## src/rtl/morse_decoder_if.sv

```systemverilog
// Decoded-letter output bundle of morse_decoder. It feeds the seven-segment stage.
interface morse_decoder_if;
  logic [4:0] morse_out;
  logic       valid;
  logic       err;
  logic       busy;

  modport master (output morse_out, valid, err, busy);
  modport slave  (input  morse_out, valid, err, busy);
endinterface

```

## src/rtl/morse_decoder.sv

```systemverilog
// morse_decoder: turns a single Morse key into letter indices (A=0..Z=25, 31=invalid).
// The key is synchronized and optionally debounced. Each press is classified as a dot
// or a dash by its length. A release longer than GAP_CYC ends the letter, and the letter
// is then looked up and strobed out for one cycle.
// Optional feature: define MORSE_DEBOUNCE_EN to build a DEBOUNCE_CYC-cycle debouncer on
// the key. Without it, the synchronized key is used as-is.
module morse_decoder #(
  parameter int DOT_MAX      = 12500000,
  parameter int GAP_CYC      = 37500000,
  parameter int DEBOUNCE_CYC = 500000,
  parameter int CNT_W        = 26
) (
  input  logic             clk,
  input  logic             rst,
  input  logic             key,
  morse_decoder_if.master  mo
);

  localparam logic [CNT_W-1:0] DOT_MAX_C = CNT_W'(DOT_MAX);
  localparam logic [CNT_W-1:0] GAP_LAST  = CNT_W'(GAP_CYC - 1);

  // Reject parameter values for which the timing rules make no sense.
  if (DOT_MAX < 1 || GAP_CYC < 2 || DEBOUNCE_CYC < 1 || CNT_W < 2) begin : g_param_chk
    $error("morse_decoder: bad parameters");
  end

  typedef enum logic [1:0] {IDLE, MARK, SPACE, EMIT} state_t;

  // ---------------------------------------------------------------- synchronizer
  logic key_meta_q, key_meta_d, key_s_q, key_s_d, key_db;

  // Two-stage shift of the asynchronous key into the clock domain.
  always_comb begin
    key_meta_d = key;
    key_s_d    = key_meta_q;
  end

  // Synchronizer flops.
  always_ff @(posedge clk or negedge rst) begin
    if (!rst) begin
      key_meta_q <= 1'b0;
      key_s_q    <= 1'b0;
    end else begin
      key_meta_q <= key_meta_d;
      key_s_q    <= key_s_d;
    end
  end

`ifdef MORSE_DEBOUNCE_EN
  // ---------------------------------------------------------------- debouncer
  localparam int               DB_W    = $clog2(DEBOUNCE_CYC + 1);
  localparam logic [DB_W-1:0]  DB_LAST = DB_W'(DEBOUNCE_CYC - 1);

  logic [DB_W-1:0] db_cnt_q, db_cnt_d;
  logic            key_db_q, key_db_d;

  // Accept a new level only after it has differed for DEBOUNCE_CYC cycles in a row.
  // Any return to the accepted level restarts the count.
  always_comb begin
    db_cnt_d = '0;
    key_db_d = key_db_q;
    if (key_s_q != key_db_q) begin
      if (db_cnt_q == DB_LAST) key_db_d = key_s_q;
      else                     db_cnt_d = db_cnt_q + DB_W'(1);
    end
  end

  // Debounce state.
  always_ff @(posedge clk or negedge rst) begin
    if (!rst) begin
      db_cnt_q <= '0;
      key_db_q <= 1'b0;
    end else begin
      db_cnt_q <= db_cnt_d;
      key_db_q <= key_db_d;
    end
  end

  assign key_db = key_db_q;
`else
  assign key_db = key_s_q;
`endif

  // ---------------------------------------------------------------- letter table
  // The symbol is stored with the first element in the highest used bit. Only the low
  // n bits are meaningful, and the upper bits stay zero because sym is cleared per letter.
  function automatic logic [4:0] letter_of(input logic [2:0] n, input logic [3:0] s);
    logic [4:0] r;
    case ({n, s})
      {3'd1, 4'h0}: r = 5'd4;   // E .
      {3'd1, 4'h1}: r = 5'd19;  // T -
      {3'd2, 4'h0}: r = 5'd8;   // I ..
      {3'd2, 4'h1}: r = 5'd0;   // A .-
      {3'd2, 4'h2}: r = 5'd13;  // N -.
      {3'd2, 4'h3}: r = 5'd12;  // M --
      {3'd3, 4'h0}: r = 5'd18;  // S ...
      {3'd3, 4'h1}: r = 5'd20;  // U ..-
      {3'd3, 4'h2}: r = 5'd17;  // R .-.
      {3'd3, 4'h3}: r = 5'd22;  // W .--
      {3'd3, 4'h4}: r = 5'd3;   // D -..
      {3'd3, 4'h5}: r = 5'd10;  // K -.-
      {3'd3, 4'h6}: r = 5'd6;   // G --.
      {3'd3, 4'h7}: r = 5'd14;  // O ---
      {3'd4, 4'h0}: r = 5'd7;   // H ....
      {3'd4, 4'h1}: r = 5'd21;  // V ...-
      {3'd4, 4'h2}: r = 5'd5;   // F ..-.
      {3'd4, 4'h4}: r = 5'd11;  // L .-..
      {3'd4, 4'h6}: r = 5'd15;  // P .--.
      {3'd4, 4'h7}: r = 5'd9;   // J .---
      {3'd4, 4'h8}: r = 5'd1;   // B -...
      {3'd4, 4'h9}: r = 5'd23;  // X -..-
      {3'd4, 4'hA}: r = 5'd2;   // C -.-.
      {3'd4, 4'hB}: r = 5'd24;  // Y -.--
      {3'd4, 4'hC}: r = 5'd25;  // Z --..
      {3'd4, 4'hD}: r = 5'd16;  // Q --.-
      default:      r = 5'd31;
    endcase
    return r;
  endfunction

  // ---------------------------------------------------------------- FSM + datapath
  state_t           state_q, state_d;
  logic [CNT_W-1:0] press_q, press_d, gap_q, gap_d;
  logic [3:0]       sym_q, sym_d;
  logic [2:0]       sym_cnt_q, sym_cnt_d;
  logic             ovf_q, ovf_d;
  logic [4:0]       morse_out_q, morse_out_d, code;
  logic             valid_q, valid_d, err_q, err_d;

  assign code = letter_of(sym_cnt_q, sym_q);

  // Next state, element capture and letter emission. Outputs are loaded on the
  // SPACE->EMIT edge, so the valid strobe coincides with the EMIT cycle.
  always_comb begin
    state_d     = state_q;
    press_d     = press_q;
    gap_d       = gap_q;
    sym_d       = sym_q;
    sym_cnt_d   = sym_cnt_q;
    ovf_d       = ovf_q;
    morse_out_d = morse_out_q;
    valid_d     = 1'b0;
    err_d       = 1'b0;
    case (state_q)
      IDLE: begin
        if (key_db) begin
          state_d = MARK;
          press_d = '0;
        end
      end
      MARK: begin
        if (key_db) begin
          if (!(&press_q)) press_d = press_q + CNT_W'(1);
        end else begin
          // A fifth element cannot fit, so mark the letter as bad and keep sym intact.
          if (sym_cnt_q == 3'd4) ovf_d = 1'b1;
          else begin
            sym_d     = {sym_q[2:0], (press_q >= DOT_MAX_C)};
            sym_cnt_d = sym_cnt_q + 3'd1;
          end
          state_d = SPACE;
          gap_d   = '0;
        end
      end
      SPACE: begin
        // Letter end wins over a press that lands on the same cycle.
        if (gap_q == GAP_LAST) begin
          state_d     = EMIT;
          valid_d     = 1'b1;
          err_d       = ovf_q || (code == 5'd31);
          morse_out_d = err_d ? 5'd31 : code;
        end else if (key_db) begin
          state_d = MARK;
          press_d = '0;
        end else begin
          gap_d = gap_q + CNT_W'(1);
        end
      end
      EMIT: begin
        sym_d     = '0;
        sym_cnt_d = '0;
        ovf_d     = 1'b0;
        press_d   = '0;
        state_d   = key_db ? MARK : IDLE;
      end
      default: state_d = IDLE;
    endcase
  end

  // State and datapath registers.
  always_ff @(posedge clk or negedge rst) begin
    if (!rst) begin
      state_q     <= IDLE;
      press_q     <= '0;
      gap_q       <= '0;
      sym_q       <= '0;
      sym_cnt_q   <= '0;
      ovf_q       <= 1'b0;
      morse_out_q <= '0;
      valid_q     <= 1'b0;
      err_q       <= 1'b0;
    end else begin
      state_q     <= state_d;
      press_q     <= press_d;
      gap_q       <= gap_d;
      sym_q       <= sym_d;
      sym_cnt_q   <= sym_cnt_d;
      ovf_q       <= ovf_d;
      morse_out_q <= morse_out_d;
      valid_q     <= valid_d;
      err_q       <= err_d;
    end
  end

  assign mo.morse_out = morse_out_q;
  assign mo.valid     = valid_q;
  assign mo.err       = err_q;
  assign mo.busy      = (state_q == MARK) || (state_q == SPACE);

endmodule

```

## src/flat_wrapper.sv

```systemverilog
// flat-port wrapper written by rule: the top's interface ports become plain ports
module morse_decoder_flat 
#(
  parameter int DOT_MAX      = 12500000,
  parameter int GAP_CYC      = 37500000,
  parameter int DEBOUNCE_CYC = 500000,
  parameter int CNT_W        = 26
)
  (clk, rst, key, mo_morse_out, mo_valid, mo_err, mo_busy);
  morse_decoder_if mo_i ();
  input  logic clk;
  input  logic rst;
  input  logic key;
  output wire logic [$bits(mo_i.morse_out)-1:0] mo_morse_out;
  output wire logic [$bits(mo_i.valid)-1:0] mo_valid;
  output wire logic [$bits(mo_i.err)-1:0] mo_err;
  output wire logic [$bits(mo_i.busy)-1:0] mo_busy;
  assign mo_morse_out = mo_i.morse_out;
  assign mo_valid = mo_i.valid;
  assign mo_err = mo_i.err;
  assign mo_busy = mo_i.busy;
  morse_decoder #(.DOT_MAX(DOT_MAX), .GAP_CYC(GAP_CYC), .DEBOUNCE_CYC(DEBOUNCE_CYC), .CNT_W(CNT_W)) u_core (.clk(clk), .rst(rst), .key(key), .mo(mo_i));
endmodule
```

## config.mk

```make
export PLATFORM = ihp-sg13g2
export DESIGN_NAME = morse_decoder_flat
export DESIGN_NICKNAME = d
export VERILOG_FILES = /design/src/rtl/morse_decoder_if.sv /design/src/rtl/morse_decoder.sv /design/src/flat_wrapper.sv
export SDC_FILE = /design/constraint.sdc
export NUM_CORES = 1
export LEC_CHECK = 0
export ABC_AREA = 1
export BUFFER_PORTS_ARGS = -buffer_cell sg13g2_buf_1
export CAP_MARGIN = 20
export CORE_MARGIN = 24
export CORE_UTILIZATION = 45
export DETAILED_ROUTE_END_ITERATION = 8
export MAX_ROUTING_LAYER = Metal4
export PLACE_DENSITY = 0.67
export SLEW_MARGIN = 30
export SYNTH_ARGS = -nofsm -noshare
export SYNTH_HDL_FRONTEND = slang
export SYNTH_SLANG_ARGS = --single-unit
```

## constraint.sdc

```tcl
create_clock -name clk -period 2.44 [get_ports clk]
set_clock_uncertainty 0.2 [all_clocks]
set_input_delay 0.61 -clock clk [delete_from_list [all_inputs] [get_ports clk]]
set_output_delay 0.61 -clock clk [all_outputs]
set_load 0.03 [all_outputs]
```

==> results of run 1 <==
## kinds of logic after synthesis
family                 count (synthesis)
AOI/OAI and AO/OA                     59
buffers and inverters                 91
DFF                                   71
and+or+nand+nor                      318
## metrics by stage
step	instances	instance area, sq um
3_3_place_gp	567	7480
6_report	595	7950
3_5_place_dp	568	7490
2_1_floorplan	539	7310
5_1_grt	595	7950
4_1_cts	595	7950
## cell type report
class                           instances  share of cell area
Timing Repair Buffer                   49              0.0486
Sequential cell                        71               0.438
Inverter                               72              0.0493
Multi-Input combinational cell        377               0.409
Clock inverter                          9             0.00616
Clock buffer                           17              0.0493
## layout by cell type (no fill, tap or decap), types with 4 or more instances in the layout
| cell | synthesis | layout |
|---|---|---|
| inv_1 | 72 | 81 |
| a22oi_1 | 5 | 5 |
| a21oi_1 | 20 | 20 |
| dfrbpq_1 | 71 | 71 |
| buf_1 | 12 | 44 |
| nand2_2 | 21 | 21 |
| buf_8 | 2 | 17 |
| and2_1 | 5 | 5 |
| nand2b_1 | 5 | 5 |
| nand2_1 | 79 | 79 |
| nor2b_1 | 9 | 9 |
| nor2_1 | 85 | 85 |
| o21ai_1 | 32 | 32 |
| nor4_1 | 4 | 4 |
| nand3_1 | 48 | 48 |
| nand4_1 | 9 | 9 |
| nor3_1 | 42 | 42 |
## registers in the layout (all words and copies together) (netlist names), 2 cells and up
name                 count
u_core.gap_q            26
u_core.mo.morse_out      5
u_core.press_q          26
u_core.state_q           2
u_core.sym_cnt_q         3
u_core.sym_q             4
## layer usage
metal   GRT usage  vias to the layer above
Metal4   0.000146                        0
Metal5          -                        -
Metal2      0.145                     1581
Metal3     0.0896                       63
Metal1          -                     1907
## how the worst max path moves through the flow
stage | endpoint | from | cells after the start
after floorplan | u_core.press_q[5] | u_core.press_q[0] | 13
after global placement | u_core.press_q[2] | u_core.press_q[0] | 11
after detailed placement | u_core.press_q[1] | u_core.press_q[0] | 11
final | u_core.press_q[1] | u_core.press_q[0] | 11
after global routing | u_core.press_q[1] | u_core.press_q[0] | 11
after CTS | u_core.press_q[1] | u_core.press_q[0] | 11
## worst max-delay path: stages (launching register included)
cell and delay (ps):
dfrbpq_1 220, nand3_1 160, nor3_2 150, nand4_1 230, nor3_2 140, nand4_1 170, nor3_2 170, nand4_1 180
nand2_2 110, buf_1 240, nand2_1 90, nand2_1 40
## where the power goes
part / switching, mW / internal (mW)
clock network: 0.329 / 0.504
registers: 0.0279 / 1.65
logic: 0.162 / 0.0842
==> flow_summary.ini, run 1 <==
[status]
outcome = finished, violations left
violations = max-fanout violations

[cts]
root_buffer = buf_4
cts-resized-gates = 0
cts_made_buffers = 17
cts_setup_buffers = 0
clock-sinks = 71
htree_levels = 4
hold_buffers = 1
clk_pin_slew_ps = 30
cts_buffer_depth = 2
cts_tree = done
clock_latency_ps = 330

[die]
io_pins = 11
start_util = 0.461
die_h_um = 175
die_area_sq_mm = 0.0308
coreArea_sq_mm = 0.0159
fp-row-count = 33
die_x_um = 175
tapCellCount = 0

[timing]
fmax_mhz = 454
hold_viol_final = 0
min_period_ps = 2200
finalHoldWorstSlack_ps = 87.2
rsz0062_at_grt = no
slew-limit-headroom = 0.828
setup_slack_ps = 237
drv_fanout = 1
drv_slew = 0
tightest_slew_ps = 431
setup_viol = 0
period_share = 0.903
tns_ps = 0

[synthesis]
yosysSeqAreaShare = 0.476
ys_ff_latch = 71
synth-simple-area-share = 0.369
synth_xor_area_frac = 0
synth_compound_area_frac = 0.0757
synth_nets = 542
syn-cell-area_sq_mm = 0.00731
synthCells = 539
syn-mean-instance-area_sq_um = 13.6
yosysMostFrequentCell = nor2_1
synth_area_leaders = dfrbpq_1 48%, nor2_1 8.4%, nand2_1 7.8%
synthTopCellsByCount = 85 x nor2_1, 79 x nand2_1, 72 x inv_1, 71 x dfrbpq_1, 48 x nand3_1
yosysWarnings = 1
synthDominantCellAreaShare = 0.476
ys_types = 26
yosysTopAreaCell = dfrbpq_1
synth_flop_cell = dfrbpq_1
synth.area.mux_share = 0
synth_comb_area_leader = simple AND/OR/NAND/NOR gates

[setup_path]
r2r_cells = 11
rr_startpoint = u_core.press_q[0]
crit_type = reg -> reg
arrival_ps = 2210
cp-start-kind = flop
required_ps = 2450
worst_setup_path_end_kind = flop
worstPathMaxFanout = 8
reg2reg_to = u_core.press_q[1]
r2r_slack_ps = 240

[drt]
drt-metal2-wl_mm = 6.64
first_pass_iters = 4
wl_per_cell_um = 20.3
num_vias = 3551
antenna_left = 0
drt-initial-drc-count = 132
dr_wl_metal3_mm = 5.17
drc = 0
routed-wl-metal4_um = 243
vias_per_cell = 5.97
top_layer_used = Metal4
routed_wirelength_mm = 12.1

[global_routing]
grt_usage = 0.0794
grt_max_degree = 17
grt-ovfl-total = 0
grt_pass1_wl_mm = 21.2
grt_pass1_vias = 3699
antenna_found_initial = 0

[final_layout]
ff_latch_area_sq_mm = 0.00348
syn_to_final_growth_pct = 8.71
multi_input_area_sq_mm = 0.00325
fin_util = 0.501
final_nets = 591
drive_above_1_share = 0.0824
num-fill-cells = 969
diodes = 0

[pwr]
power.leakage_nw = 516
p_per_area_mw_per_mm2 = 347
ir_worst_vdd_mv = 3.38
power.total_mw = 2.75

[min_path]
whs_path_depth = 1
hp-start = u_core.gap_q[21]
whs_endpoint = u_core.gap_q[21]
holdCritPathClass = reg -> reg

[placed_design]
pre_cts_slack_ps = 248
dpl.hpwl_mm = 9.15
gp_congestion = 0.574
numPortBuffers = 10

[job]
max_cap_viol_count = 0
Note: power is estimated with default switching activity, not from simulation.
==> inputs of run 2 (changes only) <==
--- a/config.mk
+++ b/config.mk
@@ -11,7 +11,6 @@
 export CORE_MARGIN = 24
 export CORE_UTILIZATION = 45
 export DETAILED_ROUTE_END_ITERATION = 8
-export MAX_ROUTING_LAYER = Metal4
 export PLACE_DENSITY = 0.67
 export SLEW_MARGIN = 30
 export SYNTH_ARGS = -nofsm -noshare
==> constraint.sdc (replaced) <==
create_clock -name clk -period 2.7 [get_ports clk]
set_clock_uncertainty 0.2 [all_clocks]
set_input_delay 0.675 -clock clk [delete_from_list [all_inputs] [get_ports clk]]
set_output_delay 0.675 -clock clk [all_outputs]
set_load 0.03 [all_outputs]
==> flow_summary.ini, run 2 (same netlist as run 1, synthesis figures left out) <==
[setup_path]
required_ps = 2710
crit_type = reg -> reg
cp-start-kind = flop
arrival_ps = 2360
worst_setup_path_end_kind = flop
worstPathMaxFanout = 8

[timing]
setup_slack_ps = 353
drv_fanout = 1
hold_viol_final = 0
tns_ps = 0
period_share = 0.869
tightest_slew_ps = 382
drv_slew = 0
rsz0062_at_grt = no
slew-limit-headroom = 0.848
min_period_ps = 2350
setup_viol = 0
fmax_mhz = 426

[die]
fp-row-count = 33
die_x_um = 175
tapCellCount = 0
die_h_um = 175
coreArea_sq_mm = 0.0159
io_pins = 11
start_util = 0.461
die_area_sq_mm = 0.0308

[placed_design]
gp_congestion = 0.467
dpl.hpwl_mm = 8.78
numPortBuffers = 10
placed_area_sq_mm = 0.00743
pre_cts_slack_ps = 235

[global_routing]
grt_usage = 0.0542
grt_max_degree = 17
antenna_found_initial = 0
grt-ovfl-total = 0
grt_pass1_wl_mm = 19.8
grt_pass1_vias = 3526

[cts]
clock_latency_ps = 340
htree_levels = 4
cts_setup_buffers = 0
clock-sinks = 71
hold_buffers = 0
root_buffer = buf_4
cts-resized-gates = 0
cts_buffer_depth = 2
cts_tree = done
cts_made_buffers = 17
clk_pin_slew_ps = 30

[final_layout]
final_cell_area_sq_mm = 0.00788
drive_above_1_share = 0.0815
diodes = 0
final_nets = 585
final_common_cell = nor2_1
syn_to_final_growth_pct = 7.84
layout_common_cells = 85 x nor2_1, 81 x inv_1, 79 x nand2_1

[status]
violations = max-fanout violations
outcome = finished, violations left

[pwr]
power.leakage_nw = 527
ir_worst_vdd_mv = 7.17
p_per_area_mw_per_mm2 = 315
power.total_mw = 2.48

[drt]
first_pass_iters = 4
routed_wirelength_mm = 11.7
drt-metal2-wl_mm = 6.21
vias_per_cell = 6.05
dr_wl_metal3_mm = 5.12
num_vias = 3565
routed-wl-metal4_um = 327
wl_per_cell_um = 19.8
drt-initial-drc-count = 212
drc = 0
antenna_left = 0

[min_path]
holdCritPathClass = reg -> reg

[job]
max_cap_viol_count = 0
## run 2: cell types whose count changed in the layout (fill, tap and decap cells not counted), sizes merged
cell         change
buf              -5
dlygate4sd3      -1
## run 2: per-stage QoR
| stage | hold slack (ps) | utilization | instances |
|---|---|---|---|
| global route | 33.9 | 0.497 | 589 |
| finish | 7.25 | 0.497 | 589 |
| CTS | 7.62 | 0.496 | 587 |
| global placement | -5.53 | 0.468 | 561 |
| floorplan | -16.4 | - | 539 |
| detailed placement | -6.72 | 0.468 | 561 |
## run 2: worst paths after layout
kind / from / end / slack [ps] / cells after the start
worst max-delay path: u_core.press_q[0] / u_core.press_q[17] / 350 / 13
worst min-delay path: u_core.key_meta_q / u_core.key_db / 7 / 0
worst max register to register: u_core.press_q[0] / u_core.press_q[17] / 350 / 13
worst min register to register: u_core.key_meta_q / u_core.key_db / 7 / 0
max in group asynchronous: rst / u_core.press_q[15] / 1310 / 3
min in group asynchronous: rst / u_core.gap_q[16] / 440 / 1
## run 2: layer usage
metal / track usage / share of wire
Metal2: 0.134 / 0.53
Metal5: 0 / 0
Metal4: 0.000292 / 0.028
Metal3: 0.0879 / 0.44
## run 2: layout make-up
cell class	count	area (sq um)
fillers	941	7980
flip-flops and latches	71	3480
multi-input cells	377	3250
clock buffers	17	392
inverters	72	392
repair buffers	43	323
clock inverters	9	49.0
## run 2: critical path: stages (launching register included)
cell and delay, ps:
dfrbpq_1 210, nand3_1 160, nor3_2 150, nand4_1 210, nor3_2 150, nand4_1 140
buf_2 120, nor3_2 130, nand4_1 190, buf_1 150, buf_1 130, buf_1 160
nand3_1 60, nand2_1 60
## run 2: where the power goes
part / total (mW) / internal, mW / switching, mW
Combinational: 0.212 / 0.0729 / 0.139
Sequential: 1.51 / 1.49 / 0.0266
Clock: 0.754 / 0.456 / 0.297
